[config.mk]
export PLATFORM = ihp-sg13g2
export DESIGN_NAME = stream_fifo
export DESIGN_NICKNAME = d
export VERILOG_FILES = /design/src/rtl/stream_fifo.sv
export SDC_FILE = /design/constraint.sdc
export NUM_CORES = 1
export LEC_CHECK = 0
export ABC_AREA = 0
export ABC_CLOCK_PERIOD_IN_PS = 1500
export BUFFER_PORTS_ARGS = -buffer_cell sg13g2_buf_2
export CAP_MARGIN = 20
export CELL_PAD_IN_SITES_DETAIL_PLACEMENT = 1
export CELL_PAD_IN_SITES_GLOBAL_PLACEMENT = 2
export CORE_MARGIN = 24
export CORE_UTILIZATION = 40
export CTS_CLUSTER_SIZE = 6
export DETAILED_ROUTE_END_ITERATION = 8
export PLACE_DENSITY = 0.83
export SYNTH_ARGS = -nofsm -noshare
export SYNTH_HDL_FRONTEND = slang
export SYNTH_SLANG_ARGS = --single-unit
[constraint.sdc]
create_clock -name clk_i -period 1.5 [get_ports clk_i]
set_input_delay 0.075 -clock clk_i [delete_from_list [all_inputs] [get_ports clk_i]]
set_output_delay 0.075 -clock clk_i [all_outputs]
set_load 0.03 [all_outputs]
[src/rtl/stream_fifo.sv]
// stream_fifo: single-clock FIFO with valid/ready handshakes on both sides.
// Any depth of 2 or more is allowed, not only powers of two. It provides an occupancy
// count, almost-full and almost-empty flags, a synchronous flush and a peak-occupancy
// monitor.
//
// Optional feature macro: STREAM_FIFO_FULL_PUSH_EN. When it is defined, a full FIFO
// accepts a write in the same cycle as a read. This adds a combinational path from
// out_ready_i to in_ready_o.
//
// Ports:
//   clk_i          clock, rising edge
//   reset_i        synchronous active-high reset; takes priority over flush_i
//   flush_i        synchronous clear of contents, pointers, count and peak
//   in_data_i      write data
//   in_valid_i     producer offers in_data_i
//   in_ready_o     FIFO accepts a write this cycle
//   out_data_o     head entry (don't-care while out_valid_o = 0)
//   out_valid_o    head entry present
//   out_ready_i    consumer takes the head entry
//   count_o        occupancy, 0..Depth
//   almost_full_o  count_o >= AfThr
//   almost_empty_o count_o <= AeThr
//   peak_o         maximum count_o since the last reset or flush
module stream_fifo #(
   parameter int unsigned Width = 32,
   parameter int unsigned Depth = 6,
   parameter int unsigned AfThr = Depth - 1,
   parameter int unsigned AeThr = 1,
   localparam int unsigned CntW = $clog2(Depth + 1)
) (
   input  logic             clk_i,
   input  logic             reset_i,
   input  logic             flush_i,
   input  logic [Width-1:0] in_data_i,
   input  logic             in_valid_i,
   output logic             in_ready_o,
   output logic [Width-1:0] out_data_o,
   output logic             out_valid_o,
   input  logic             out_ready_i,
   output logic [CntW-1:0]  count_o,
   output logic             almost_full_o,
   output logic             almost_empty_o,
   output logic [CntW-1:0]  peak_o
);

   localparam int unsigned PtrW = (Depth > 1) ? $clog2(Depth) : 1;
   localparam logic [PtrW-1:0] PtrMax = PtrW'(Depth - 1);
   localparam logic [CntW-1:0] CntFull = CntW'(Depth);

   logic [Width-1:0] mem_q [Depth];
   logic [PtrW-1:0]  wr_ptr_q, wr_ptr_d;
   logic [PtrW-1:0]  rd_ptr_q, rd_ptr_d;
   logic [CntW-1:0]  count_q, count_d;
   logic [CntW-1:0]  peak_q, peak_d;

   logic full, empty, clear, wr_en, rd_en;

   assign full  = (count_q == CntFull);
   assign empty = (count_q == '0);
   assign clear = reset_i | flush_i;

   // A reset or flush cycle blocks both handshakes, so no word crosses the clear.
`ifdef STREAM_FIFO_FULL_PUSH_EN
   assign in_ready_o = (~full | out_ready_i) & ~clear;
`else
   assign in_ready_o = ~full & ~clear;
`endif
   assign out_valid_o = ~empty & ~clear;

   assign wr_en = in_valid_i & in_ready_o;
   assign rd_en = out_valid_o & out_ready_i;

   assign out_data_o     = mem_q[rd_ptr_q];
   assign count_o        = count_q;
   assign peak_o         = peak_q;
   assign almost_full_o  = (count_q >= CntW'(AfThr));
   assign almost_empty_o = (count_q <= CntW'(AeThr));

   always_comb begin
      wr_ptr_d = wr_ptr_q;
      rd_ptr_d = rd_ptr_q;
      count_d  = count_q;
      peak_d   = peak_q;
      if (clear) begin
         wr_ptr_d = '0;
         rd_ptr_d = '0;
         count_d  = '0;
         peak_d   = '0;
      end else begin
         // Pointers wrap by explicit compare, so the depth need not be a power of two.
         if (wr_en) begin
            wr_ptr_d = (wr_ptr_q == PtrMax) ? '0 : wr_ptr_q + PtrW'(1);
         end
         if (rd_en) begin
            rd_ptr_d = (rd_ptr_q == PtrMax) ? '0 : rd_ptr_q + PtrW'(1);
         end
         unique case ({wr_en, rd_en})
            2'b10:   count_d = count_q + CntW'(1);
            2'b01:   count_d = count_q - CntW'(1);
            default: count_d = count_q;
         endcase
         if (count_d > peak_q) begin
            peak_d = count_d;
         end
      end
   end

   always_ff @(posedge clk_i) begin
      if (reset_i) begin
         wr_ptr_q <= '0;
         rd_ptr_q <= '0;
         count_q  <= '0;
         peak_q   <= '0;
      end else begin
         wr_ptr_q <= wr_ptr_d;
         rd_ptr_q <= rd_ptr_d;
         count_q  <= count_d;
         peak_q   <= peak_d;
      end
   end

   // Storage is deliberately not reset; entries are only visible through count_q.
   always_ff @(posedge clk_i) begin
      if (wr_en) begin
         mem_q[wr_ptr_q] <= in_data_i;
      end
   end

endmodule

==> results of run 1 <==
-- power groups by stage --
stage                     registers (mW)  clock network, mW  logic [mW]
after floorplan                     7.91                  0       0.668
after global placement              7.94                  0       0.913
after detailed placement            7.95                  0       0.919
after CTS                           7.89               6.30       0.953
after global routing                7.91               6.52        1.05
final                               7.89               6.21       0.954
-- path summary, 6_finish.rpt --
kind             endpoint  slack, ns    startpoint
min reg2reg  mem_q[4][31]       0.31  mem_q[4][31]
max reg2reg     peak_o[0]       0.13    count_o[1]
max             peak_o[0]       0.13    count_o[1]
min           mem_q[5][0]       0.02  in_data_i[0]
-- cell families after synthesis --
logic type	Yosys count
AND/OR/NAND/NOR	129
XOR/XNOR	1
flip-flops	207
AO/OA/AOI/OAI	85
multiplexers	227
other	1
buffers and inverters	94
-- cells in the mapped netlist --
master	instances
sg13g2_nand2_1	7
sg13g2_inv_1	7
sg13g2_nor2_2	4
sg13g2_and4_1	1
sg13g2_a21oi_1	73
sg13g2_buf_2	23
sg13g2_o21ai_1	4
sg13g2_a21o_2	1
sg13g2_mux4_1	32
sg13g2_buf_4	2
sg13g2_tiehi	1
sg13g2_xor2_1	1
sg13g2_nor2b_1	35
sg13g2_buf_8	6
sg13g2_mux2_1	195
sg13g2_a21o_1	1
sg13g2_nand2b_1	4
sg13g2_nand4_1	4
sg13g2_a22oi_1	2
sg13g2_nor2_1	46
sg13g2_nor3_1	6
sg13g2_nor2b_2	2
sg13g2_a221oi_1	4
sg13g2_buf_1	56
sg13g2_dfrbpq_1	207
sg13g2_nor3_2	1
sg13g2_nand3b_1	4
sg13g2_or2_1	5
sg13g2_and2_1	2
sg13g2_nand3_1	8
-- cell type report --
type                            instances  area share, %
Multi-Input combinational cell        442           29.7
Sequential cell                       207           45.0
Tie cell                              207           6.66
Clock buffer                           50           9.09
Inverter                                7          0.169
Timing Repair Buffer                  186           9.42
-- registers in the layout (all words and copies together) (netlist names), named ones only --
register / cells
peak_o: 3
wr_ptr_q: 3
count_o: 3
rd_ptr_q: 3
mem_q: 192
-- worst max-delay path: cells and delay by family, from the launching register on --
kind | cells | cell delay [ns]
AND/OR/NAND/NOR | 4 | 0.34
buffers and inverters | 2 | 0.26
flip-flops | 1 | 0.22
multiplexers | 1 | 0.15
AO/OA/AOI/OAI | 2 | 0.27
-- per-layer routing --
metal,part of all wire [%],wire (um),track usage (%),vias to the layer above
Metal4,0.098,31,0,0
Metal3,45,14400,10.6,11
Metal1,-,-,-,3325
Metal5,0,0,0,-
Metal2,55,17300,15.5,2725
-- stage by stage --
| stage | cell area [um2] | setup slack, ns | hold WS, ns | TNS (ns) | util (%) |
|---|---|---|---|---|---|
| 2_1_floorplan | 19200 | 0.128 | 0.287 | 0 | - |
| 3_3_place_gp | 20000 | 0.0123 | 0.306 | 0 | 46.8 |
| 3_5_place_dp | 20000 | -0.00841 | 0.308 | -0.0120 | 46.8 |
| 4_1_cts | 22400 | 0.00819 | 0.000530 | 0 | 52.2 |
| 5_1_grt | 22600 | 0.00496 | -0.00117 | 0 | 52.7 |
| 6_report | 22600 | 0.128 | 0.0249 | 0 | 52.7 |
-- what timing repair did --
item | 4_1_cts | 5_1_grt
setup buffers | 1 | 2
cloned | 0 | 0
endpoints found under the setup margin | 7 | 77
pin swaps | 1 | 1
gates resized for setup | 2 | 21
hold buffers | 16 | 7
endpoints found under the hold margin | 53 | 11
==> flow_summary.ini, run 1 <==
[synthesis]
synth_comb_area_leader = multiplexers
synth_area_leader_cell = sg13g2_dfrbpq_1
seq_area_frac_synth_pct = 57.4
synth_simple_gate_area_share_pct = 6.36
synth.cell_area_um2 = 17700
synth_compound_gate_area_share_pct = 4.56
syn_area_per_cell_um2 = 23.8
yosys_warnings = 1
netlist_instances = 744
synthXorXnorAreaFrac_pct = 0.0821
synth.top_cells.by_area = sg13g2_dfrbpq_1 57%, sg13g2_mux2_1 20%, sg13g2_mux4_1 6.9%
synth_largest_type_area_fraction_pct = 57.4
synth_cell_type_count = 30
synth-seq-cells = 207
synth.mux.area_fraction_pct = 26.9

[sta]
max_slew.worst_pin.slew_ns = 0.191
finalHoldViolCount = 0
max_freq_ghz = 0.729
worst_clk_skew_ns = 0.00531
rsz_0062_raised_after_global_routing = no
finalMaxSlewViolations = 0
fin_crit_ns = 1.37
timing.final.setup_violations = 0
max-slew-margin-rel_pct = 92.4
finalCritPeriodShare_pct = 91.5
max_fanout_violation_count = 0

[global_routing]
first_global_vias = 7001
grt_first_pass_wirelength_um = 49500
grt_antenna_before_repair = 0
globalRoute.totalOverflow = 0
grt_max_degree = 9
globalRouteTotalUtil_pct = 6.42

[route]
routed_via_density = 5.52
final_antenna_net_count = 0
dr_total_vias = 6061
mean_routed_wirelength_per_cell_um = 28.8
wirelength_um = 31700
drc = 0
drt-pass1-iter-count = 4
dr.first_iter.drc_count = 148

[clocking]
cts_tree = done
clk-insertion-delay-late_ns = 0.30
clock_sinks = 207
cts_clk_pin_slew_worst_paths_ns = 0.02
cts-root-to-sink-buffers = 3
htreeDepth = 3
clockRootBuffer = sg13g2_buf_8
cts-buffers-inserted = 44

[power]
relative_contribution_of_sequential_cells_to_total_power_pct = 52.4
design_power_total_mw = 15.1
p_comb_share_pct = 6.3
net-switching-power_mw = 2.46
p_int_mw = 12.6
power_per_cell_area_nw_per_um2 = 667
power_frac_clock_pct = 41.3
vdd_drop_max_uv = 9590
power.leakage_nw = 1350
power.share.switching_pct = 16.3

[final_layout]
layout-area-overhead-vs-synth_pct = 27.7
multi_input_comb_area_um2 = 6700
regArea_um2 = 10100
drive_above_1_share_pct = 17.7
final_cell_count_no_fill = 1099
layout.cells.most_common_list = 207 x sg13g2_tiehi, 204 x sg13g2_dfrbpq_1, 195 x sg13g2_mux2_1
diodes = 0
layout.cells.most_common = sg13g2_tiehi
final_nets = 1132
fillCellCount = 2554

[placed_design]
detailed_place_hpwl_um = 23600
placed_cells_incl_taps = 1023
portBuffers = 78
routabilityCongestion = 0.491

[worst_setup_path]
worstPathMaxFanout = 6
timing_worst_setup_path_type = flip-flop to flip-flop
critPathSlowestCell = sg13g2_dfrbpq_1
ff2ff_path_depth = 9
critical-path-top-cell-by-count = sg13g2_nand3b_1
timing.critical_path.cells = buf_4 > nor3_1 > nand3b_1 > a221oi_1 > buf_2 > nand3b_1 > nand3_1 > a21o_2 > mux2_1
timing.critical_path.to_type = flip-flop
critical_path_max_stage_delay_ns = 0.22
worstPathArrival_ns = 1.55
critPathLaunchType = flip-flop
critical_path_required_ns = 1.68

[floorplanning]
io_pins = 79
floorplan.initialDensity_pct = 41.3
floorplan.die_area_um2 = 66700
fp-row-count = 54
die_height_um = 258
die_w_um = 258
n_tap_cell = 0
coreArea_um2 = 42800

[hold_path]
worstHoldPathType = primary input to flip-flop
hold_path_depth = 2

[run_status]
run_status = finished, final reports clean

[flow_run]
drv.max_cap_violation_count = 0
Note: power is estimated with default switching activity, not from simulation.
==> run 2, diff against run 1 <==
--- a/config.mk
+++ b/config.mk
@@ -12,10 +12,10 @@
 export CELL_PAD_IN_SITES_DETAIL_PLACEMENT = 1
 export CELL_PAD_IN_SITES_GLOBAL_PLACEMENT = 2
 export CORE_MARGIN = 24
-export CORE_UTILIZATION = 40
+export CORE_UTILIZATION = 35
 export CTS_CLUSTER_SIZE = 6
 export DETAILED_ROUTE_END_ITERATION = 8
-export PLACE_DENSITY = 0.83
+export PLACE_DENSITY = 0.75
 export SYNTH_ARGS = -nofsm -noshare
 export SYNTH_HDL_FRONTEND = slang
 export SYNTH_SLANG_ARGS = --single-unit
==> run 2 against run 1 <==
Compared with the run above:
- sequential power hardly changed
- global-route usage is 0.65 points lower
- die area is 12% higher
- cell area is 0.22% higher
- sequential cell count stayed put
- critical endpoint unchanged
- highest routed layer unchanged
==> flow_summary.ini, run 2 (synthesis gave the netlist of run 1 again) <==
[route]
dr.first_iter.drc_count = 217
metal2_length_um = 17100
metal3_length_um = 14500
mean_routed_wirelength_per_cell_um = 28.6
dr_total_vias = 6031
wirelength_um = 31700
drt-pass1-iter-count = 4
final_antenna_net_count = 0
wl_metal4_um = 84
drc = 0
routed_via_density = 5.44

[placed_design]
routabilityCongestion = 0.483
detailed_place_hpwl_um = 23400
portBuffers = 78
dp_worst_setup_slack_ns = 0.0733

[floorplanning]
coreArea_um2 = 49300
die_height_um = 273
floorplan.initialDensity_pct = 35.9
io_pins = 79
fp-row-count = 58
n_tap_cell = 0
die_w_um = 273
floorplan.die_area_um2 = 74400

[global_routing]
globalRoute.totalOverflow = 0
grt_first_pass_wirelength_um = 49700
grt_max_degree = 9
globalRouteTotalUtil_pct = 5.77
first_global_vias = 7061
grt_antenna_before_repair = 0

[worst_setup_path]
worst_r2r_endpoint = peak_o[0]
critPathSlowestCell = sg13g2_dfrbpq_1
timing_worst_setup_path_type = flip-flop to flip-flop
critical_path_required_ns = 1.68
reg2reg_setup_slack_ns = 0.07
reg2reg_from = count_o[0]
critical-path-top-cell-by-count = sg13g2_buf_1
critPathLaunchType = flip-flop
critical_path.endpoint = peak_o[0]
critical_path_max_stage_delay_ns = 0.18
setup.worst_path.start = count_o[0]
path_delay_family = simple AND/OR/NAND/NOR gates
timing.critical_path.cells = buf_1 > buf_1 > nor2b_2 > and4_1 > a221oi_1 > buf_2 > nand3b_1 > nand3_1 > a21o_2 > mux2_1
ff2ff_path_depth = 10
timing.critical_path.to_type = flip-flop
worstPathMaxFanout = 7
worstPathArrival_ns = 1.62
worstPathBufferInverterCount = 3
critical_path_depth = 10

[sta]
finalCritPeriodShare_pct = 95.4
worst_slack_ns = 0.0689
max_fanout_violation_count = 0
max_freq_ghz = 0.699
finalHoldViolCount = 0
fin_crit_ns = 1.43
worst_clk_skew_ns = 0.00806
finalMaxSlewViolations = 0
timing.final.setup_violations = 0
max_slew.worst_pin.slew_ns = 0.277
max-slew-margin-rel_pct = 89.0

[clocking]
clock_sinks = 207
cts_clk_pin_slew_worst_paths_ns = 0.03
htreeDepth = 3
cts-buffers-inserted = 44
clockRootBuffer = sg13g2_buf_8
cts_tree = done
cts-root-to-sink-buffers = 3
clk-insertion-delay-late_ns = 0.30

[final_layout]
diodes = 0
layout.cells.most_common = sg13g2_tiehi
fillCellCount = 3055
multi_input_comb_area_um2 = 6700
drive_above_1_share_pct = 16.9
top_register = mem_q
largest_reg_flops = 192
final_nets = 1142
layout-area-overhead-vs-synth_pct = 28.0
regArea_um2 = 10100
post-route-util_pct = 45.9
layout.cells.most_common_list = 207 x sg13g2_tiehi, 205 x sg13g2_dfrbpq_1, 195 x sg13g2_mux2_1

[flow_run]
drv.max_cap_violation_count = 0

[hold_path]
worstHoldPathType = primary input to flip-flop

[power]
vdd_drop_max_uv = 6150
power.leakage_nw = 1750
power_per_cell_area_nw_per_um2 = 666

[run_status]
run_status = finished, final reports clean
[run 2: metrics by stage]
step | power, mW | hold slack [ns] | cells | setup TNS [ns] | area [um2]
6_report | 15.1 | 0.0285 | 1109 | 0 | 22600
5_1_grt | 15.5 | 0.00138 | 1109 | -0.0245 | 22600
4_1_cts | 15.2 | 0.000730 | 1104 | 0 | 22500
3_5_place_dp | 8.86 | 0.307 | 1029 | 0 | 20100
3_3_place_gp | 8.85 | 0.304 | 1029 | 0 | 20100
2_1_floorplan | 8.58 | 0.287 | 950 | 0 | 19200
[run 2: where the power goes]
group | internal (mW) | switching (mW) | total, mW
Sequential | 7.80 | 0.0846 | 7.89
Combinational | 0.459 | 0.496 | 0.955
Clock | 4.34 | 1.87 | 6.21
[run 2: layer usage]
metal   part of all wire, %  up-vias  GRT usage, %
Metal5                    0        -             0
Metal4                 0.26        0             0
Metal3                   46       13          9.78
Metal2                   54     2673          13.7
Metal1                    -     3345             -
[run 2: cell type report]
class,instances,area share [%]
sequential,207,44.9
multi-input combinational,442,29.6
inverter,7,0.168
timing repair buffer,196,9.63
clock buffer,50,9.07
tie,207,6.64
[run 2: worst min-delay path by stage]
stage	from	endpoint	cells after the start
after floorplan	wr_ptr_q[0]	wr_ptr_q[0]	2
after global placement	wr_ptr_q[0]	wr_ptr_q[0]	2
after detailed placement	wr_ptr_q[0]	wr_ptr_q[0]	2
after CTS	in_data_i[4]	mem_q[4][4]	2
after global routing	in_data_i[15]	mem_q[1][15]	2
final	in_data_i[1]	mem_q[4][1]	2
[run 2: what timing repair did]
| action | 4_1_cts | 5_1_grt |
|---|---|---|
| hold buffers | 25 | 3 |
| pin swaps | 0 | 1 |
| setup buffers | 0 | 2 |
| hold endpoints to repair | 114 | 5 |
| resized for setup | 3 | 5 |
| cloned | 0 | 0 |
| setup endpoints to repair | 16 | 31 |
==> run 3, diff against run 2 <==
--- a/config.mk
+++ b/config.mk
@@ -6,7 +6,7 @@
 export NUM_CORES = 1
 export LEC_CHECK = 0
 export ABC_AREA = 0
-export ABC_CLOCK_PERIOD_IN_PS = 1500
+export ABC_CLOCK_PERIOD_IN_PS = 1780
 export BUFFER_PORTS_ARGS = -buffer_cell sg13g2_buf_2
 export CAP_MARGIN = 20
 export CELL_PAD_IN_SITES_DETAIL_PLACEMENT = 1
==> constraint.sdc (replaced) <==
create_clock -name clk_i -period 1.78 [get_ports clk_i]
set_input_delay 0.089 -clock clk_i [delete_from_list [all_inputs] [get_ports clk_i]]
set_output_delay 0.089 -clock clk_i [all_outputs]
set_load 0.03 [all_outputs]
==> run 3 against run 2 <==
Compared with the run above:
- sequential cell count unchanged
- global-route usage decreased by 0.057 points
- sequential share of layout area increased by 1.3 points
- clock-buffer cell count unchanged
- cell area decreased by 2.8%
- clock skew decreased by 0.0015 ns
- die area unchanged
- critical endpoint is now peak_o[1]
- largest cell class unchanged
- largest power group unchanged
- highest routed layer unchanged
==> flow_summary.ini, run 3 (synthesis gave the netlist of run 1 again) <==
[worst_setup_path]
path_delay_family = compound AO/OA/AOI/OAI gates
critical_path.endpoint = peak_o[1]
ff2ff_path_depth = 8
critical_path_depth = 8
worst_r2r_endpoint = peak_o[1]
critPathSlowestCell = sg13g2_a221oi_1
reg2reg_setup_slack_ns = 0.21
timing.critical_path.to_type = flip-flop
reg2reg_from = count_o[1]
timing.critical_path.cells = buf_1 > nor3_1 > nand3b_1 > a221oi_1 > nand3_1 > a21oi_1 > a21o_2 > mux2_1
worstPathArrival_ns = 1.75
critical_path_max_stage_delay_ns = 0.31
worstPathBufferInverterCount = 1
critPathLaunchType = flip-flop
worstPathMaxFanout = 8
setup.worst_path.start = count_o[1]
timing_worst_setup_path_type = flip-flop to flip-flop
critical_path_required_ns = 1.96

[clocking]
cts_tree = done
cts-buffers-inserted = 44
clock_sinks = 207
cts-root-to-sink-buffers = 3
post_cts.repair.setup_buffers = 0
cts_clk_pin_slew_worst_paths_ns = 0.02
clockRootBuffer = sg13g2_buf_8
htreeDepth = 3
clk-insertion-delay-late_ns = 0.30

[final_layout]
diodes = 0
post-route-util_pct = 44.6
largest_reg_flops = 192
layout.cells.most_common = sg13g2_tiehi
top_register = mem_q
design_area_um2 = 22000
layout.cells.most_common_list = 207 x sg13g2_tiehi, 206 x sg13g2_dfrbpq_1, 195 x sg13g2_mux2_1
drive_above_1_share_pct = 16.0
final_nets = 1106
layout-area-overhead-vs-synth_pct = 24.4

[run_status]
run_status = finished, final reports clean

[route]
wirelength_um = 31500
routed_via_density = 5.60
final_antenna_net_count = 0
drc = 0
dr.first_iter.drc_count = 179
mean_routed_wirelength_per_cell_um = 29.4
dr_total_vias = 6004
drt-pass1-iter-count = 4

[hold_path]
worstHoldPathType = primary input to flip-flop
holdCritStartpoint = in_data_i[15]

[floorplanning]
die_w_um = 273
n_tap_cell = 0
die_height_um = 273
floorplan.initialDensity_pct = 35.9
io_pins = 79
fp-row-count = 58
floorplan.die_area_um2 = 74400
coreArea_um2 = 49300

[placed_design]
routabilityCongestion = 0.481
placed_area_um2 = 19800
portBuffers = 78
detailed_place_hpwl_um = 23300

[global_routing]
grt_antenna_before_repair = 0
grt_first_pass_wirelength_um = 48900
globalRoute.totalOverflow = 0
first_global_vias = 6991
grt_max_degree = 9
globalRouteTotalUtil_pct = 5.71

[sta]
fin_crit_ns = 1.57
fin_tns_setup_ns = 0
hold_ws_ns = 0.0319
timing.final.setup_violations = 0
max_fanout_violation_count = 0
finalCritPeriodShare_pct = 88.1
max-slew-margin-rel_pct = 87.5
max_slew.worst_pin.slew_ns = 0.312
finalHoldViolCount = 0
rsz_0062_raised_after_global_routing = no
max_freq_ghz = 0.638
finalMaxSlewViolations = 0
worst_clk_skew_ns = 0.00654

[power]
vdd_drop_max_uv = 5450
power_per_cell_area_nw_per_um2 = 575
power.leakage_nw = 1770
design_power_total_mw = 12.6

[flow_run]
drv.max_cap_violation_count = 0
-- run 3: changes by cell type in the layout (fill, tap and decap cells not counted), sizes merged --
cell         delta
buf            -15
dlygate4sd3    -21
-- run 3: report_power, final --
group / total [mW] / switching [mW] / internal (mW)
clock network: 5.22 / 1.56 / 3.66
logic: 0.775 / 0.416 / 0.359
registers: 6.65 / 0.0721 / 6.58
-- run 3: timing repair --
item | in CTS | in global routing
endpoints found under the setup margin | 0 | 5
endpoints found under the hold margin | 8 | 6
hold buffers | 4 | 3
gates resized for setup | 0 | 1
-- run 3: worst min-delay path by stage --
| stage | endpoint | depth (start not counted) | slack, ns |
|---|---|---|---|
| final | mem_q[1][15] | 2 | 0.03 |
| after global routing | mem_q[5][1] | 2 | 0.002 |
| after CTS | mem_q[0][20] | 2 | 0.0006 |
| after detailed placement | mem_q[4][16] | 1 | 0.31 |
| after global placement | wr_ptr_q[0] | 2 | 0.30 |
| after floorplan | wr_ptr_q[0] | 2 | 0.29 |
-- run 3: layer usage --
metal | track usage, % | wire, um
Metal2 | 13.4 | 16600
Metal4 | 0.0175 | 148
Metal5 | 0 | 0
Metal3 | 9.78 | 14700
-- run 3: final cells by class --
cell class	count	area [um2]
Fill cell	3097	27300
Timing Repair Buffer	160	1540
Clock buffer	50	2050
Inverter	7	38.1
Multi-Input combinational cell	442	6700
Sequential cell	207	10100
Tie cell	207	1500
-- run 3: through the flow --
step / worst slack, ns / std cells
after CTS: 0.0573 / 1070
after detailed placement: 0.239 / 1016
after global routing: 0.0473 / 1073
after global placement: 0.247 / 1016
after floorplan: 0.408 / 950
final: 0.212 / 1073
